`src/rtl/shift_and_sub_div.sv`:
```
`default_nettype none
// ============================================================================
// Module   : shift_and_sub_div
// Purpose  : Sequential restoring unsigned divider, one quotient bit per clock,
//            start/busy/done handshake. Optional macro DIV_ZERO_DETECT_EN
//            short-circuits divide-by-zero and raises div_by_zero.
// Revision : 1.0 - initial release
// ============================================================================
module shift_and_sub_div #(
  parameter int WIDTH = 8
) (
  input  logic             clk,
  input  logic             rst,
  input  logic             start,
  input  logic [WIDTH-1:0] dividend,
  input  logic [WIDTH-1:0] divisor,
  output logic             busy,
  output logic             done,
  output logic [WIDTH-1:0] quotient,
  output logic [WIDTH-1:0] remainder,
  output logic             div_by_zero
);

`ifdef DIV_ZERO_DETECT_EN
  localparam bit DZ_DETECT_EN = 1'b1;
`else
  localparam bit DZ_DETECT_EN = 1'b0;
`endif

  localparam int CNT_W = $clog2(WIDTH);
  localparam logic [CNT_W-1:0] LAST_ITER = CNT_W'(WIDTH - 1);

  typedef enum logic [1:0] {
    IDLE = 2'd0,
    RUN  = 2'd1,
    DONE = 2'd2
  } state_t;

  state_t           state;
  logic [WIDTH-1:0] acc;
  logic [WIDTH-1:0] q;
  logic [WIDTH-1:0] m;
  logic [CNT_W-1:0] cnt;

  logic [WIDTH:0]   shifted;
  logic [WIDTH:0]   trial;
  logic [WIDTH-1:0] acc_next;
  logic [WIDTH-1:0] q_next;

  // The restored remainder is always below M, so only the shifted working
  // value needs the extra bit; the stored accumulator stays WIDTH bits.
  always_comb begin
    shifted  = {acc, q[WIDTH-1]};
    trial    = shifted - {1'b0, m};
    acc_next = trial[WIDTH] ? shifted[WIDTH-1:0] : trial[WIDTH-1:0];
    q_next   = {q[WIDTH-2:0], ~trial[WIDTH]};
  end

  always_ff @(posedge clk) begin
    if (rst) begin
      state       <= IDLE;
      acc         <= '0;
      q           <= '0;
      m           <= '0;
      cnt         <= '0;
      busy        <= 1'b0;
      done        <= 1'b0;
      quotient    <= '0;
      remainder   <= '0;
      div_by_zero <= 1'b0;
    end else begin
      done <= 1'b0;
      case (state)
        IDLE, DONE: begin
          state <= IDLE;
          if (start) begin
            acc <= '0;
            q   <= dividend;
            m   <= divisor;
            cnt <= '0;
            if (DZ_DETECT_EN && (divisor == '0)) begin
              state       <= DONE;
              done        <= 1'b1;
              quotient    <= '1;
              remainder   <= dividend;
              div_by_zero <= 1'b1;
            end else begin
              state <= RUN;
              busy  <= 1'b1;
            end
          end
        end
        RUN: begin
          acc <= acc_next;
          q   <= q_next;
          cnt <= cnt + 1'b1;
          if (cnt == LAST_ITER) begin
            state       <= DONE;
            busy        <= 1'b0;
            done        <= 1'b1;
            quotient    <= q_next;
            remainder   <= acc_next;
            div_by_zero <= 1'b0;
          end
        end
        default: state <= IDLE;
      endcase
    end
  end

endmodule
`default_nettype wire

```
`config.mk`:
```
export PLATFORM = asap7
export DESIGN_NAME = shift_and_sub_div
export DESIGN_NICKNAME = d
export VERILOG_FILES = /design/src/rtl/shift_and_sub_div.sv
export SDC_FILE = /design/constraint.sdc
export NUM_CORES = 1
export LEC_CHECK = 0
export BUFFER_PORTS_ARGS = -buffer_cell BUFx2_ASAP7_75t_R
export CAP_MARGIN = 25
export CORE_ASPECT_RATIO = 0.75
export CORE_MARGIN = 1.2
export CORE_UTILIZATION = 48
export CORNER = BC
export CTS_CLUSTER_DIAMETER = 8
export DETAILED_ROUTE_END_ITERATION = 16
export PLACE_DENSITY = 0.75
export SLEW_MARGIN = 10
export SYNTH_ARGS = -nofsm -noshare
export SYNTH_HDL_FRONTEND = slang
export SYNTH_SLANG_ARGS = --single-unit
```
`constraint.sdc`:
```
# times in ps, capacitances in fF
create_clock -name clk -period 280 [get_ports clk]
set_input_delay 84 -clock clk [delete_from_list [all_inputs] [get_ports clk]]
set_output_delay 84 -clock clk [all_outputs]
set_load 5 [all_outputs]
```
`asap7_excerpts/config.mk`:
```
# Some lines of asap7/config.mk
# A value set with ?= is a default, which the design's own settings replace.
export DONT_USE_CELLS          = *x1p*_ASAP7* *xp*_ASAP7*
export DONT_USE_CELLS          += SDF* ICG*
export MIN_ROUTING_LAYER       ?= M2
export MIN_CLK_ROUTING_LAYER   ?= M4
export MAX_ROUTING_LAYER       ?= M7
```
`asap7_excerpts/tech.lef`:
```
# Some lines of asap7/lef/asap7_tech_1x_201209.lef
LAYER M2
  TYPE ROUTING ;
  DIRECTION HORIZONTAL ;
  WIDTH 0.018 ;
  PITCH 0.045 0.036 ;
END M2
LAYER M3
  TYPE ROUTING ;
  DIRECTION VERTICAL ;
  PITCH 0.036 ;
  WIDTH 0.018 ;
END M3
LAYER M4
  TYPE ROUTING ;
  DIRECTION HORIZONTAL ;
  PITCH 0.048 ;
  WIDTH 0.024 ;
END M4
LAYER M5
  TYPE ROUTING ;
  DIRECTION VERTICAL ;
  PITCH 0.048 ;
  WIDTH 0.024 ;
END M5
LAYER M6
  TYPE ROUTING ;
  DIRECTION HORIZONTAL ;
  PITCH 0.064 ;
  WIDTH 0.032 ;
END M6
LAYER M7
  TYPE ROUTING ;
  DIRECTION VERTICAL ;
  PITCH 0.064 ;
  WIDTH 0.032 ;
  TYPE ROUTING ;
  DIRECTION VERTICAL ;
END M7
# Some lines of asap7/lef/asap7sc7p5t_28_R_1x_220121a.lef
SITE asap7sc7p5t
  CLASS CORE ;
  SIZE 0.054 BY 0.270 ;
END asap7sc7p5t
```
`asap7_excerpts/setRC.tcl`:
```
# Some lines of asap7/setRC.tcl
# Resistance in kohm and capacitance in fF, per um of wire. Final timing uses extracted values instead.
set_layer_rc -layer M2 -resistance 4.62311E-02 -capacitance 1.84542E-01
set_layer_rc -layer M3 -resistance 3.63251E-02 -capacitance 1.53955E-01
set_layer_rc -layer M4 -resistance 2.03083E-02 -capacitance 1.89434E-01
set_layer_rc -layer M5 -resistance 1.93005E-02 -capacitance 1.71593E-01
set_layer_rc -layer M6 -resistance 1.18619E-02 -capacitance 1.76146E-01
set_layer_rc -layer M7 -resistance 1.25311E-02 -capacitance 1.47030E-01
set_wire_rc -signal -resistance 3.23151E-02 -capacitance 1.73323E-01
set_wire_rc -clock -resistance 5.13971E-02 -capacitance 1.44549E-01
```
`asap7_excerpts/cells.lib`:
```
/* Parts of the Liberty data used for synthesis and timing (excerpt, values as in the source).
   Cells: for some kinds of gate, the type with the most instances after synthesis of the first run.
   Some cells of the worst setup path after layout of the first run are included. Some of that
   path's arcs have their delay table, with only the index points near the path's slews and loads.
   Where several tables fit an arc's edges, the slowest sets its delay; tables that set no delay on
   this path are left out. All files have the units and conditions of the first. Everything else is
   left out. */
/* asap7/lib/NLDM/asap7sc7p5t_AO_RVT_FF_nldm_211120.lib.gz */
library (asap7sc7p5t_AO_RVT_FF_nldm_211120) {
  delay_model : table_lookup;
  capacitive_load_unit (1,ff);
  leakage_power_unit : "1pW";
  time_unit : "1ps";
  voltage_unit : "1V";
  nom_temperature : 0;
  nom_voltage : 0.77;
  operating_conditions (PVT_0P77V_0C) {
    process : 1;
    temperature : 0;
    voltage : 0.77;
  }
  lu_table_template (delay_template_7x7_x1) {
    variable_1 : input_net_transition;
    variable_2 : total_output_net_capacitance;
  }
  cell (AO221x2_ASAP7_75t_R) {
    area : 0.16038;
    pin (Y) {
      direction : output;
      function : "(A1 * A2) + (B1 * B2) + (C)";
      timing () {
        related_pin : "C";
        timing_sense : positive_unate;
        timing_type : combinational;
        when : "(A1 * !A2 * !B1 * !B2)";
        cell_rise (delay_template_7x7_x1) {
          index_1 ("10, 20");
          index_2 ("1.44, 2.88, 5.76");
          values ( \
            "17.3737, 19.8283, 24.1346", \
            "20.392, 22.8311, 27.071" \
          );
        }
      }
    }
    pin (A1) {
      direction : input;
      capacitance : 0.523944;
      rise_capacitance : 0.516695;
      fall_capacitance : 0.523944;
    }
    pin (A2) {
      direction : input;
      capacitance : 0.489429;
      rise_capacitance : 0.487333;
      fall_capacitance : 0.489429;
    }
    pin (B1) {
      direction : input;
      capacitance : 0.570629;
      rise_capacitance : 0.570541;
      fall_capacitance : 0.570629;
    }
    pin (B2) {
      direction : input;
      capacitance : 0.537131;
      rise_capacitance : 0.537131;
      fall_capacitance : 0.532441;
    }
    pin (C) {
      direction : input;
      capacitance : 0.533998;
      rise_capacitance : 0.526702;
      fall_capacitance : 0.533998;
    }
  }
}
/* asap7/lib/NLDM/asap7sc7p5t_INVBUF_RVT_FF_nldm_220122.lib.gz */
library (asap7sc7p5t_INVBUF_RVT_FF_nldm_211120) {
  cell (INVx1_ASAP7_75t_R) {
    area : 0.04374;
    leakage_power () {
      value : 32.6162;
    }
    pin (Y) {
      direction : output;
      function : "!A";
    }
    pin (A) {
      direction : input;
      capacitance : 0.683716;
      rise_capacitance : 0.683678;
      fall_capacitance : 0.683716;
    }
  }
}
/* asap7/lib/NLDM/asap7sc7p5t_OA_RVT_FF_nldm_211120.lib.gz */
library (asap7sc7p5t_OA_RVT_FF_nldm_211120) {
  lu_table_template (delay_template_7x7_x1) {
    variable_1 : input_net_transition;
    variable_2 : total_output_net_capacitance;
  }
  cell (OA211x2_ASAP7_75t_R) {
    area : 0.11664;
    leakage_power () {
      value : 109.87;
    }
    pin (Y) {
      direction : output;
      function : "(A1 * B * C) + (A2 * B * C)";
    }
    pin (A1) {
      direction : input;
      capacitance : 0.541166;
      rise_capacitance : 0.536639;
      fall_capacitance : 0.541166;
    }
    pin (A2) {
      direction : input;
      capacitance : 0.570419;
      rise_capacitance : 0.570067;
      fall_capacitance : 0.570419;
    }
    pin (B) {
      direction : input;
      capacitance : 0.437017;
      rise_capacitance : 0.437017;
      fall_capacitance : 0.430291;
    }
    pin (C) {
      direction : input;
      capacitance : 0.447261;
      rise_capacitance : 0.447261;
      fall_capacitance : 0.439142;
    }
  }
  cell (OA21x2_ASAP7_75t_R) {
    area : 0.10206;
    pin (Y) {
      direction : output;
      function : "(A1 * B) + (A2 * B)";
      timing () {
        related_pin : "A2";
        timing_sense : positive_unate;
        timing_type : combinational;
        cell_rise (delay_template_7x7_x1) {
          index_1 ("10, 20");
          index_2 ("1.44, 2.88, 5.76");
          values ( \
            "16.5926, 19.1316, 23.4977", \
            "19.3188, 21.8512, 26.2193" \
          );
        }
      }
    }
    pin (A1) {
      direction : input;
      capacitance : 0.618357;
      rise_capacitance : 0.61012;
      fall_capacitance : 0.618357;
    }
    pin (A2) {
      direction : input;
      capacitance : 0.64849;
      rise_capacitance : 0.64849;
      fall_capacitance : 0.648421;
    }
    pin (B) {
      direction : input;
      capacitance : 0.636321;
      rise_capacitance : 0.636321;
      fall_capacitance : 0.629252;
    }
  }
}
/* asap7/lib/NLDM/asap7sc7p5t_SIMPLE_RVT_FF_nldm_211120.lib.gz */
library (asap7sc7p5t_SIMPLE_RVT_FF_nldm_250407) {
  lu_table_template (delay_template_7x7) {
    variable_1 : input_net_transition;
    variable_2 : total_output_net_capacitance;
  }
  cell (AND4x1_ASAP7_75t_R) {
    area : 0.10206;
    pin (Y) {
      direction : output;
      function : "(A * B * C * D)";
      timing () {
        related_pin : "D";
        timing_sense : positive_unate;
        timing_type : combinational;
        cell_rise (delay_template_7x7) {
          index_1 ("10, 20");
          index_2 ("0.72, 1.44");
          values ( \
            "22.1376, 25.022", \
            "23.1777, 26.0617" \
          );
        }
      }
    }
    pin (A) {
      direction : input;
      capacitance : 0.65759;
      rise_capacitance : 0.656388;
      fall_capacitance : 0.65759;
    }
    pin (B) {
      direction : input;
      capacitance : 0.613859;
      rise_capacitance : 0.613859;
      fall_capacitance : 0.603316;
    }
    pin (C) {
      direction : input;
      capacitance : 0.612111;
      rise_capacitance : 0.612111;
      fall_capacitance : 0.600632;
    }
    pin (D) {
      direction : input;
      capacitance : 0.630056;
      rise_capacitance : 0.630056;
      fall_capacitance : 0.617848;
    }
  }
  cell (MAJx2_ASAP7_75t_R) {
    area : 0.13122;
    pin (Y) {
      direction : output;
      function : "(A * B) + (A * C) + (B * C)";
      timing () {
        related_pin : "C";
        timing_sense : positive_unate;
        timing_type : combinational;
        when : "(A * !B)";
        cell_rise (delay_template_7x7) {
          index_1 ("40, 80");
          index_2 ("1.44, 2.88, 5.76");
          values ( \
            "23.0946, 25.7364, 30.2163", \
            "27.2113, 29.942, 34.5037" \
          );
        }
      }
    }
    pin (A) {
      direction : input;
      capacitance : 0.660089;
      rise_capacitance : 0.660089;
      fall_capacitance : 0.659783;
    }
    pin (B) {
      direction : input;
      capacitance : 1.2507;
      rise_capacitance : 1.23965;
      fall_capacitance : 1.2507;
    }
    pin (C) {
      direction : input;
      capacitance : 1.07706;
      rise_capacitance : 1.07451;
      fall_capacitance : 1.07706;
    }
  }
  cell (NAND2x1_ASAP7_75t_R) {
    area : 0.08748;
    cell_leakage_power : 73.0228;
    leakage_power () {
      value : 73.0228;
    }
    pin (Y) {
      direction : output;
      function : "(!A) + (!B)";
    }
    pin (A) {
      direction : input;
      capacitance : 1.07898;
      rise_capacitance : 1.07898;
      fall_capacitance : 1.04531;
    }
    pin (B) {
      direction : input;
      capacitance : 1.08055;
      rise_capacitance : 1.07894;
      fall_capacitance : 1.08055;
    }
  }
  cell (OR3x1_ASAP7_75t_R) {
    area : 0.08748;
    cell_leakage_power : 72.8067;
    leakage_power () {
      value : 72.8067;
    }
    pin (Y) {
      direction : output;
      function : "(A) + (B) + (C)";
    }
    pin (A) {
      direction : input;
      capacitance : 0.653695;
      rise_capacitance : 0.653695;
      fall_capacitance : 0.652467;
    }
    pin (B) {
      direction : input;
      capacitance : 0.613187;
      rise_capacitance : 0.60146;
      fall_capacitance : 0.613187;
    }
    pin (C) {
      direction : input;
      capacitance : 0.646268;
      rise_capacitance : 0.633163;
      fall_capacitance : 0.646268;
    }
  }
  cell (XNOR2x1_ASAP7_75t_R) {
    area : 0.17496;
    pin (Y) {
      direction : output;
      function : "(A * B) + (!A * !B)";
      timing () {
        related_pin : "B";
        timing_sense : positive_unate;
        timing_type : combinational;
        when : "A";
        cell_rise (delay_template_7x7) {
          index_1 ("10, 20");
          index_2 ("1.44, 2.88");
          values ( \
            "16.6891, 19.1478", \
            "18.4264, 20.9045" \
          );
        }
      }
    }
    pin (A) {
      direction : input;
      capacitance : 1.68122;
      rise_capacitance : 1.63658;
      fall_capacitance : 1.68122;
    }
    pin (B) {
      direction : input;
      capacitance : 1.69924;
      rise_capacitance : 1.68495;
      fall_capacitance : 1.69924;
    }
  }
}
/* asap7/lib/NLDM/asap7sc7p5t_SEQ_RVT_FF_nldm_220123.lib */
library (asap7sc7p5t_SEQ_RVT_FF_nldm_220123) {
  lu_table_template (delay_template_7x7) {
    variable_1 : input_net_transition;
    variable_2 : total_output_net_capacitance;
  }
  cell (DFFHQNx1_ASAP7_75t_R) {
    area : 0.2916;
    leakage_power () {
      value : 150.698;
    }
    pin (QN) {
      direction : output;
      function : "IQN";
      timing () {
        related_pin : "CLK";
        timing_sense : non_unate;
        timing_type : rising_edge;
        cell_rise (delay_template_7x7) {
          index_1 ("10, 20, 40");
          index_2 ("1.44, 2.88, 5.76");
          values ( \
            "38.6193, 44.0722, 53.2093", \
            "41.225, 46.6707, 55.7888", \
            "44.9369, 50.3807, 59.4977" \
          );
        }
      }
    }
    pin (CLK) {
      direction : input;
      capacitance : 0.52201;
      rise_capacitance : 0.517449;
      fall_capacitance : 0.52201;
    }
    pin (D) {
      direction : input;
      capacitance : 0.62135;
      rise_capacitance : 0.62135;
      fall_capacitance : 0.619256;
    }
    ff (IQN,IQNN) {
      clocked_on : "CLK";
      next_state : "!D";
    }
  }
}
```
# After elaboration in Yosys (flattened, before gate mapping)
# Cells that the tools add are included.
dict set report classes {
  mux 14
  n_bitwise 2
  n_addsub 2
  reduce_logical 8
  eq_ne 5
}
# cell count
set op_table {}
lappend op_table {{case mux 8 bit (2 select lines)} 2}
lappend op_table {{2-to-1 mux 8 bit} 3}
lappend op_table {{subtractor 9 x 8 -> 9 bit} 1}
lappend op_table {{case mux 3 bit (2 select lines)} 1}
lappend op_table {{AND reduction 2 bit} 3}
lappend op_table {{2-to-1 mux 1 bit} 4}
lappend op_table {{inequality test 2 bit (second input constant)} 2}
lappend op_table {{case mux 2 bit (2 select lines)} 1}
lappend op_table {{OR reduction 2 bit} 2}
lappend op_table {{adder 3 x 1 -> 3 bit (second input constant)} 1}
lappend op_table {{equality test 3 bit (second input constant)} 1}
lappend op_table {{2-to-1 mux 3 bit} 1}
lappend op_table {{AND reduction 3 bit} 1}
lappend op_table {{equality test 2 x 1 -> 1 bit (second input constant)} 1}
lappend op_table {{equality test 2 bit (second input constant)} 1}
lappend op_table {{zero test 2 bit} 1}
lappend op_table {{2-to-1 mux 2 bit} 1}
lappend op_table {{inverter 1 bit} 2}
lappend op_table {{case mux 1 bit (2 select lines)} 1}
lappend op_table {{nonzero test 2 bit} 1}
dict set report totals {
  out_inout_bits 19
  in_bits 19
  elab_cells 40
  ff_bits 47
}

# Logic depth before layout (Yosys ltp)
# Gate-level depths: netlist of the first run.
dict set report depth {
  word_depth 4
  depth_mapped 10
  depth_no_buf 9
}

# Worst setup path after synthesis of the first run
# No wires, ideal clock.
dict set report synth_path {
  kind {flip-flop to flip-flop}
  start {reg m[0]}
  end {reg acc[6]}
  arrival_ps 240.5
  path_stages_with_launch 11
  slack_ps 24.2
  period_less_slack_ps 255.8
  cell_sequence {DFFHQNx1 > INVx1 > AND2x2 > FAx1 > MAJx2 > OA21x2 > OA31x2 > XNOR2x1 > BUFx6f > AND4x1 > AO221x2}
}
dict set report synth_between {
  elab_chain_cells 3
}
# item line_no
set synth_lines {}
lappend synth_lines {{start, declared} 42} ;# logic [WIDTH-1:0] m;
lappend synth_lines {{start signal, assigned} 79} ;# m <= divisor;
lappend synth_lines {{subtractor 9 x 8 -> 9 bit} 54} ;# trial = shifted - {1'b0, m};
lappend synth_lines {{2-to-1 mux 8 bit} 55} ;# acc_next = trial[WIDTH] ? shifted[WIDTH-1:0] : trial[WIDTH-1:0];
lappend synth_lines {{case mux 8 bit (2 select lines)} 73} ;# case (state)
lappend synth_lines {{end signal, assigned} 94} ;# acc <= acc_next;
lappend synth_lines {{end, declared} 40} ;# logic [WIDTH-1:0] acc;
# Every way passes these cells.
# A chain may end at the register's enable or synchronous reset.

# Worst setup path after layout of the first run
# Ends and elaborated chain as after synthesis.

# Use of the excerpt's cells after synthesis of the first run
# cell_type count total_area_um2
set synth_cells_by_type {}
lappend synth_cells_by_type {DFFHQNx1 47 13.705}
lappend synth_cells_by_type {INVx1 39 1.706}
lappend synth_cells_by_type {OA211x2 22 2.566}
lappend synth_cells_by_type {NAND2x1 21 1.837}
lappend synth_cells_by_type {OR3x1 20 1.750}
lappend synth_cells_by_type {OA21x2 12 1.225}
lappend synth_cells_by_type {MAJx2 5 0.656}
lappend synth_cells_by_type {XNOR2x1 3 0.525}
lappend synth_cells_by_type {AND4x1 2 0.204}
lappend synth_cells_by_type {AO221x2 1 0.160}
lappend synth_cells_by_type {{types not in the excerpt (17)} 97 10.293}
lappend synth_cells_by_type {total 269 34.628}

# Slew, load and delay along the final worst setup path of the first run
# Extracted parasitics: loads include the wires, and delays are computed at the effective capacitance, not at the whole load.
dict set report layout_launch {
  kind {flip-flop to flip-flop}
  launch_clk_at_ps 41.5
}
# cell_type arc edges input_wire_delay_ps in_slew_ps output_load_fF arc_delay_ps t_out_ps
set layout_path_arcs {}
lappend layout_path_arcs {DFFHQNx1 {CLK to QN} {rise to rise} 0.0 32.2 2.76 48.4 89.9}
lappend layout_path_arcs {INVx1 {A to Y} {rise to fall} 0.1 25.4 2.58 14.5 104.4}
lappend layout_path_arcs {AND2x2 {B to Y} {fall to fall} 0.2 18.7 1.73 18.8 123.4}
lappend layout_path_arcs {FAx1 {CI to CON} {fall to rise} 0.1 8.2 2.23 22.4 145.9}
lappend layout_path_arcs {MAJx2 {C to Y} {rise to rise} 0.1 42.8 2.07 24.4 170.4}
lappend layout_path_arcs {OA21x2 {A2 to Y} {rise to rise} 0.3 11.8 2.77 19.2 189.9}
lappend layout_path_arcs {OA31x2 {A1 to Y} {rise to rise} 0.5 12.9 3.05 26.2 216.7}
lappend layout_path_arcs {XNOR2x1 {B to Y} {rise to rise} 0.2 14.6 1.49 17.6 234.5}
lappend layout_path_arcs {BUFx3 {A to Y} {rise to rise} 0.0 16.8 7.61 20.9 255.4}
lappend layout_path_arcs {AND4x1 {D to Y} {rise to rise} 1.1 19.4 0.65 22.8 279.3}
lappend layout_path_arcs {AO221x2 {C to Y} {rise to rise} 0.1 10.6 0.70 16.3 295.6}
dict set report layout_capture {
  arrival_ps 295.7
  t_required_ps 312.9
  slack_ps 17.2
}

==> qor.yml, run 1 <==
global_route:
  grt_overflow: 0
  gr-usage-m4: 0.0241
  top_usage_layer: "M2"
  grt_pass1_vias: 2387
  grt_first_pass_wirelength_um: 1120
  grt_max_degree: 34
  grt_use_m3: 0.132
  track_usage: 0.0713
  globalRoutem2Util: 0.174
pwr:
  vdd_drop_max_mv: 4.27
  p_total_w: 0.000587
  p_per_area_nw_per_um2: 15100
  p_leak_nw: 25.0
min_path:
  hp-start: "remainder[7]"
  hold_class: "register to register"
  hold_depth: 2
  holdPathEnd: "remainder[7]"
cts:
  cts_tree: "built"
  clock-sinks: 47
  clk_latency_ps: 42
  cts_buffers: 5
  clk_root_buffer_cell: "BUFx2"
  holdBufCountCts: 0
  cts_htree_levels: 2
  cts_setup_buffers: 0
  path_clk_slew_ps: 32
  ctsResizeCount: 0
  clk_path_buf_depth: 2
drt:
  vias: 2515
  wl_um: 682
  wl_m3_um: 310
  wl_per_cell_um: 1.90
  vias_per_cell: 7.01
  firstDrtPassIters: 4
  wl_m2_um: 282
  drt_iter0_markers: 76
  antenna_left: 0
  drc_errors: 0
  m4_length_um: 69
sta:
  min_period_ps: 263
  finalMaxSlewViolations: 0
  skew_ps: 4.10
  fmax_ghz: 3.81
  finalCritPeriodShare: 0.939
  setup_viol: 0
  hold_viol: 0
  finalSetupTns_ps: 0
  rsz0062_at_grt: "no"
  slew_headroom: 0.698
  tightestPinTransition_ps: 96.6
floorplan:
  fp.dieH_um: 9.76
  core.rowCount: 26
  start_util: 0.507
  die_width_um: 12.2
  die_area_um2: 119
  design.core.area_um2: 68.2
  io_pins: 38
synthesis:
  ys_top_cells_by_area: "DFFHQNx1, OA211x2, NAND2x1"
  ys_types: 27
  synth_warnings: 1
  post-synth-top-area-fraction: 0.396
  synthArstFlopShare: 0
  ys_ff_latch: 47
  synth_top_area_cell: "DFFHQNx1"
  ys_seq_area_frac: 0.396
  syn_nets: 289
  netlist_area_um2: 34.6
  synthTopCellsByCount: "DFFHQNx1, INVx1, OA211x2, NAND2x1, OR3x1"
  avgSynthCellArea_um2: 0.129
  syn_inst: 269
  synth-main-ff-cell: "DFFHQNx1"
  synth_most_common_cell: "DFFHQNx1"
worst_setup_path:
  path_max_fanout: 9
  r2r_end: "acc[6]"
  reg2reg_depth: 10
  cp_cell_sequence: "INVx1 -> AND2x2 -> FAx1 -> MAJx2 -> OA21x2 -> OA31x2 -> XNOR2x1 -> BUFx3 -> AND4x1 -> AO221x2"
  cp-start-kind: "register"
  crit_path_end_kind: "register"
  path_buf_inv: 2
  reg2reg_from: "m[0]"
  crit_type: "register to register"
  worstPathArrival_ps: 296
  crit_slowest_cell: "DFFHQNx1"
  regToRegSetupSlack_ps: 17
  critPathTopFamily: "compound AO/OA/AOI/OAI gates"
  cp.required_ps: 313
  max_stage_delay_ps: 48
placed_design:
  io_buffers: 36
  hpwl_um: 496
  gp_congestion: 0.560
final_layout:
  nNetsFinal: 326
  drive_gt1_frac: 0.397
  n_fill_cell: 390
  antennaDiodeCount: 0
  area_growth_pct: 12.5
run:
  cap_violations: 0
status:
  outcome: "complete, no violations"
## layout by cell type (no fill, tap or decap)
cell       n
XNOR2x1    3
OA211x2   22
TIELOx1    1
AOI21x1    3
OAI21x1    3
OR2x2      7
XOR2x2     1
AND3x1     8
OR3x1     20
AND2x2    13
AO221x1    4
XNOR2x2    9
DFFHQNx1  47
BUFx2     42
MAJx2      5
INVx3      2
FAx1       1
AO221x2    1
AOI211x1   2
NAND2x1   21
AND4x1     2
OA31x2     1
NOR2x1    11
AO21x1     6
BUFx3      7
AO32x1    14
INVx1     39
OA21x2    12
## worst max-delay path by stage
stage	from	endpoint	cells after the start
floorplan	m[0]	acc[6]	10
global placement	m[0]	acc[6]	10
detailed placement	m[0]	acc[6]	10
CTS	m[0]	acc[6]	10
global route	m[0]	acc[6]	10
finish	m[0]	acc[6]	10
## stage by stage
stage	utilization	setup slack (ps)	instance area (um^2)	hold slack, ps	instances
after floorplan	-	24.2	34.6	42.3	269
after global routing	0.571	11.3	38.9	46.5	359
after detailed placement	0.562	21.0	38.4	43.8	351
after CTS	0.571	20.3	38.9	45.2	359
final	0.571	17.2	38.9	44.8	359
after global placement	0.562	24.4	38.4	43.2	351
## area by class of cell
class | count | area, um^2 | area share
Tap cell | 52 | 1.52 | 0.0389
Multi-Input combinational cell | 169 | 18.2 | 0.466
Clock inverter | 2 | 0.146 | 0.00374
Inverter | 39 | 1.71 | 0.0438
Timing Repair Buffer | 43 | 3.24 | 0.0831
Sequential cell | 47 | 13.7 | 0.352
Clock buffer | 6 | 0.437 | 0.0112
Tie cell | 1 | 0.0437 | 0.00112
## power by group
part / leakage, nW / internal, W / switching [W]
Combinational: 17.0 / 0.0000925 / 0.0000913
Sequential: 7.68 / 0.000270 / 0.0000146
Clock: 0.359 / 0.0000332 / 0.0000848
Total: 25.0 / 0.000396 / 0.000191
## sequential cells by signal, indices dropped and copies added, names as in the netlist
| signal | flops |
|---|---|
| remainder | 8 |
| done | 1 |
| busy | 1 |
| cnt | 3 |
| m | 8 |
| q | 8 |
| acc | 8 |
| state | 2 |
| quotient | 8 |
## worst reg2reg max path, delay by kind of cell, from the launching register on
kind / cells / stage delay (ps)
buffers and inverters: 2 / 35
adder cells (fa/ha/maj): 2 / 47
flip-flops: 1 / 48
XOR/XNOR: 1 / 18
AO/OA/AOI/OAI: 3 / 63
AND/OR/NAND/NOR: 2 / 43
## cell families (layout without fill, tap and decap cells)
family                   after synthesis  count (layout)  share of synthesized area
AO/OA/AOI/OAI                         68              68                      0.230
XOR/XNOR                              13              13                     0.0615
adder cells (fa/ha/maj)                6               6                     0.0248
buffers and inverters                 52              90                     0.0787
flip-flops                            47              47                      0.396
other                                  1               1                    0.00126
AND/OR/NAND/NOR                       82              82                      0.208
## per-layer routing
metal | up-vias | part of all wire
M1 | 987 | -
M2 | 1342 | 0.41
M3 | 158 | 0.45
M4 | 28 | 0.10
M5 | 0 | 0.028
M6 | 0 | 0
M7 | - | 0
No activity file was read; power rests on OpenSTA's default activity.
==> run 2, diff against run 1 <==
==> constraint.sdc (replaced) <==
# times in ps, capacitances in fF
create_clock -name clk -period 295 [get_ports clk]
set_input_delay 88.5 -clock clk [delete_from_list [all_inputs] [get_ports clk]]
set_output_delay 88.5 -clock clk [all_outputs]
set_load 5 [all_outputs]
==> run 2 against run 1 <==
Clock skew rose by 0.72 ps. Critical path depth fell by 1. Total power fell by 1.6%. Clock power rose by 17%. Wire length rose by 0.44%. Non-clock buffer count fell by 4. Utilization fell by 0.23 points. Sequential share of layout area rose by 0.15 points. Count of clock-buffer cells in the layout did not move. Die area did not move. Highest routed layer unchanged. First-iteration DRC count fell by 5.3%.
==> qor.yml, run 2 (synthesized netlist as in run 1, its figures left out) <==
status:
  outcome: "complete, no violations"
pwr:
  pwr-share-seq: 0.468
  power_frac_comb: 0.292
  p_clk_frac: 0.239
  p_leak_nw: 24.8
  intPower_w: 0.000391
  p_per_area_nw_per_um2: 14900
  switchingPower_w: 0.000186
  switching_share: 0.323
  vdd_drop_max_mv: 3.75
  p_total_w: 0.000577
final_layout:
  final_util: 0.568
  n_fill_cell: 379
  drive_gt1_frac: 0.389
  final_cell_mix: "DFFHQNx1, BUFx2, INVx1"
  nNetsFinal: 322
  antennaDiodeCount: 0
  area_growth_pct: 12.0
  layout_commonest_cell: "DFFHQNx1"
sta:
  tightestPinTransition_ps: 94.1
  finalSetupTns_ps: 0
  hold-worst-slack_ps: 44.7
  fmax_ghz: 3.63
  hold_viol: 0
  min_period_ps: 276
  setup_viol: 0
  finalCritPeriodShare: 0.934
  slew_headroom: 0.706
  worst_slack_ps: 19.4
  rsz0062_at_grt: "no"
  skew_ps: 4.82
  finalMaxSlewViolations: 0
worst_setup_path:
  crit_slowest_cell: "DFFHQNx1"
  r2r_end: "acc[6]"
  path_buf_inv: 1
  crit_end: "acc[6]"
  cp.required_ps: 328
  critPathTopFamily: "compound AO/OA/AOI/OAI gates"
  cp_cell_sequence: "INVx1 -> AND2x2 -> FAx1 -> MAJx2 -> OA21x2 -> OA31x2 -> XNOR2x1 -> AND4x1 -> AO221x2"
  path_depth: 9
  worstPathArrival_ps: 309
  crit_path_end_kind: "register"
  cp-start-kind: "register"
  reg2reg_from: "m[0]"
  cp-startpoint: "m[0]"
  reg2reg_depth: 9
  regToRegSetupSlack_ps: 19
  path_max_fanout: 16
  max_stage_delay_ps: 49
  crit_type: "register to register"
cts:
  clock-sinks: 47
  cts_htree_levels: 2
  cts_setup_buffers: 0
  cts_tree: "built"
  ctsResizeCount: 0
  holdBufCountCts: 0
  clk_root_buffer_cell: "BUFx2"
  clk_path_buf_depth: 2
  clk_latency_ps: 43
  path_clk_slew_ps: 35
  cts_buffers: 5
drt:
  vias_per_cell: 7.10
  wl_um: 685
  wl_per_cell_um: 1.93
  firstDrtPassIters: 4
  drc_errors: 0
  drt_iter0_markers: 72
  vias: 2522
  antenna_left: 0
global_route:
  grt_max_degree: 34
  grt_overflow: 0
  track_usage: 0.0705
  grt_pass1_vias: 2299
  grt_first_pass_wirelength_um: 1100
floorplan:
  die_area_um2: 119
  io_pins: 38
  core.rowCount: 26
  die_width_um: 12.2
  design.core.area_um2: 68.2
  fp.dieH_um: 9.76
  start_util: 0.507
placed_design:
  post-place-ws_ps: 24.7
  hpwl_um: 485
  gp_congestion: 0.556
  io_buffers: 36
run:
  cap_violations: 0
min_path:
  hold_class: "register to register"
-- run 2: metal layers --
layer | GRT usage | up-vias | wire length, um
M1 | - | 981 | -
M2 | 0.182 | 1367 | 301
M3 | 0.122 | 148 | 295
M4 | 0.0214 | 26 | 67
M5 | 0.0198 | 0 | 22
M6 | 0 | 0 | 0
M7 | 0 | - | 0
-- run 2: stage by stage --
stage	instances	instance area (um^2)
floorplan	269	34.6
global placement	347	38.0
detailed placement	347	38.0
CTS	355	38.8
global route	355	38.8
finish	355	38.8
-- run 2: worst min-delay path by stage --
stage                    to  depth (start not counted)    startpoint
3_3_place_gp   remainder[2]                          2  remainder[2]
4_1_cts        remainder[2]                          2  remainder[2]
5_1_grt        remainder[4]                          2  remainder[4]
6_report               q[2]                          1          q[1]
3_5_place_dp   remainder[2]                          2  remainder[2]
2_1_floorplan          q[2]                          1          q[1]
-- run 2: power groups by stage --
stage                     Combinational [W]  Clock (W)  Sequential (W)
final                              0.000169   0.000138        0.000270
after global routing               0.000176   0.000146        0.000272
after CTS                          0.000168   0.000138        0.000270
after detailed placement           0.000167          0        0.000280
after global placement             0.000166          0        0.000280
after floorplan                    0.000153          0        0.000279
-- run 2: final cells by class --
| cell class | instances | area, um^2 | share of cell area |
|---|---|---|---|
| clock buffers | 6 | 0.598 | 0.0154 |
| clock inverters | 2 | 0.175 | 0.00451 |
| inverters | 39 | 1.71 | 0.0440 |
| multi-input cells | 169 | 18.2 | 0.468 |
| flip-flops and latches | 47 | 13.7 | 0.353 |
| well taps | 52 | 1.52 | 0.0391 |
| tie cells | 1 | 0.0437 | 0.00113 |
| repair buffers | 39 | 2.89 | 0.0744 |
==> run 3, diff against run 2 <==
--- a/config.mk
+++ b/config.mk
@@ -9,11 +9,11 @@
 export CAP_MARGIN = 25
 export CORE_ASPECT_RATIO = 0.75
 export CORE_MARGIN = 1.2
-export CORE_UTILIZATION = 48
+export CORE_UTILIZATION = 25
 export CORNER = BC
 export CTS_CLUSTER_DIAMETER = 8
 export DETAILED_ROUTE_END_ITERATION = 16
-export PLACE_DENSITY = 0.75
+export PLACE_DENSITY = 0.48
 export SLEW_MARGIN = 10
 export SYNTH_ARGS = -nofsm -noshare
 export SYNTH_HDL_FRONTEND = slang
==> run 3 against run 2 <==
First-iteration DRC count decreased by 26%. Clock skew decreased by 2.8 ps. Register-to-register slack improved by 4 ps. Setup slack improved by 4.3 ps. Utilization decreased by 28 points. Sequential share of layout area decreased by 0.56 points. Via count about the same.
==> qor.yml, run 3 (synthesized netlist as in run 1, its figures left out) <==
status:
  outcome: "complete, no violations"
pwr:
  p_clk_frac: 0.215
  intPower_w: 0.000386
  vdd_drop_max_mv: 2.66
  switchingPower_w: 0.000177
  p_per_area_nw_per_um2: 14300
  pwr-share-seq: 0.480
  switching_share: 0.314
  p_leak_nw: 24.9
  power_frac_comb: 0.305
run:
  cap_violations: 0
drt:
  antenna_left: 0
  wl_m2_um: 396
  wl_per_cell_um: 2.13
  drc_errors: 0
  drt_iter0_markers: 53
  vias: 2520
  wl_m3_um: 312
  wl_um: 804
  vias_per_cell: 6.68
  firstDrtPassIters: 4
  m4_length_um: 74
worst_setup_path:
  worstPathArrival_ps: 307
  reg2reg_depth: 9
  path_buf_inv: 1
  cp-start-kind: "register"
  regToRegSetupSlack_ps: 24
  crit_slowest_cell: "DFFHQNx1"
  r2r_end: "acc[6]"
  reg2reg_from: "m[0]"
  critPathTopFamily: "compound AO/OA/AOI/OAI gates"
  cp.required_ps: 331
  crit_path_end_kind: "register"
  cp-startpoint: "m[0]"
  path_max_fanout: 16
  path_depth: 9
  crit_end: "acc[6]"
  max_stage_delay_ps: 46
  cp_cell_sequence: "INVx1 -> AND2x2 -> FAx1 -> MAJx2 -> OA21x2 -> OA31x2 -> XNOR2x1 -> AND4x1 -> AO221x2"
  crit_type: "register to register"
global_route:
  grt_first_pass_wirelength_um: 1240
  grt_pass1_vias: 2296
  track_usage: 0.0486
  grt_max_degree: 34
  grt_overflow: 0
sta:
  rsz0062_at_grt: "no"
  min_period_ps: 271
  hold_viol: 0
  finalCritPeriodShare: 0.919
  skew_ps: 1.99
  fmax_ghz: 3.69
  tightestPinTransition_ps: 96.4
  slew_headroom: 0.699
  finalSetupTns_ps: 0
  setup_viol: 0
  finalMaxSlewViolations: 0
cts:
  holdBufCountCts: 0
  ctsResizeCount: 0
  cts_buffers: 5
  path_clk_slew_ps: 19
  clock-sinks: 47
  cts_htree_levels: 2
  cts_tree: "built"
  cts_setup_buffers: 0
  clk_latency_ps: 43
  clk_root_buffer_cell: "BUFx4"
  clk_path_buf_depth: 2
final_layout:
  stdcell_count: 377
  area_growth_pct: 13.8
  nNetsFinal: 324
  layout_commonest_cell: "DFFHQNx1"
  n_fill_cell: 633
  final_cell_mix: "DFFHQNx1, INVx1, BUFx2"
  multi_input_area_um2: 18.2
  antennaDiodeCount: 0
  drive_gt1_frac: 0.389
  seq_area_um2: 13.7
floorplan:
  design.core.area_um2: 135
  start_util: 0.257
  die_area_um2: 201
  core.rowCount: 37
  die_width_um: 16.0
  fp.dieH_um: 12.6
  io_pins: 38
placed_design:
  dp.cells: 371
  io_buffers: 36
  gp_congestion: 0.534
  hpwl_um: 572
min_path:
  hold_class: "register to register"
[run 3: how the worst min path moves through the flow]
stage | startpoint | end | cells after the start
after floorplan | q[1] | q[2] | 1
after global placement | remainder[7] | remainder[7] | 2
after detailed placement | remainder[7] | remainder[7] | 2
after CTS | remainder[7] | remainder[7] | 2
after global routing | remainder[2] | remainder[2] | 2
final | remainder[7] | remainder[7] | 2
[run 3: metrics by stage]
stage	instance area, um^2	setup WS, ps	util	power (W)	hold slack, ps
after floorplan	34.6	39.2	-	0.000431	42.3
final	39.4	23.8	0.292	0.000563	43.8
after CTS	39.4	27.8	0.292	0.000567	44.2
after global placement	38.8	25.8	0.288	0.000451	43.8
after detailed placement	38.8	23.4	0.288	0.000451	43.9
after global routing	39.4	16.9	0.292	0.000583	45.7
[run 3: layout make-up]
class,count,share of cell area
sequential,47,0.348
clock buffer,6,0.0148
multi-input combinational,169,0.461
tap,74,0.0548
inverter,39,0.0433
timing repair buffer,41,0.0777
tie,1,0.00111
[run 3: worst reg2reg max path, delay by kind of cell, from the launching register on]
kind / cells / stage delay [ps]
AND/OR/NAND/NOR: 2 / 50
buffers and inverters: 1 / 16
XOR/XNOR: 1 / 45
flip-flops: 1 / 46
adder cells (fa/ha/maj): 2 / 48
AO/OA/AOI/OAI: 3 / 60
[run 3: power by group through the flow]
stage,combinational [W],clock (W),sequential (W)
2_1_floorplan,0.000153,0,0.000279
3_3_place_gp,0.000171,0,0.000280
3_5_place_dp,0.000171,0,0.000280
4_1_cts,0.000172,0.000125,0.000270
5_1_grt,0.000180,0.000133,0.000271
6_report,0.000172,0.000121,0.000270
[run 3: layer usage]
| layer | vias to the layer above | track usage | share of wire |
|---|---|---|---|
| M1 | 981 | - | - |
| M6 | 0 | 0 | 0 |
| M4 | 33 | 0.0214 | 0.092 |
| M5 | 0 | 0.0117 | 0.025 |
| M7 | - | 0 | 0 |
| M3 | 165 | 0.0747 | 0.39 |
| M2 | 1341 | 0.132 | 0.49 |
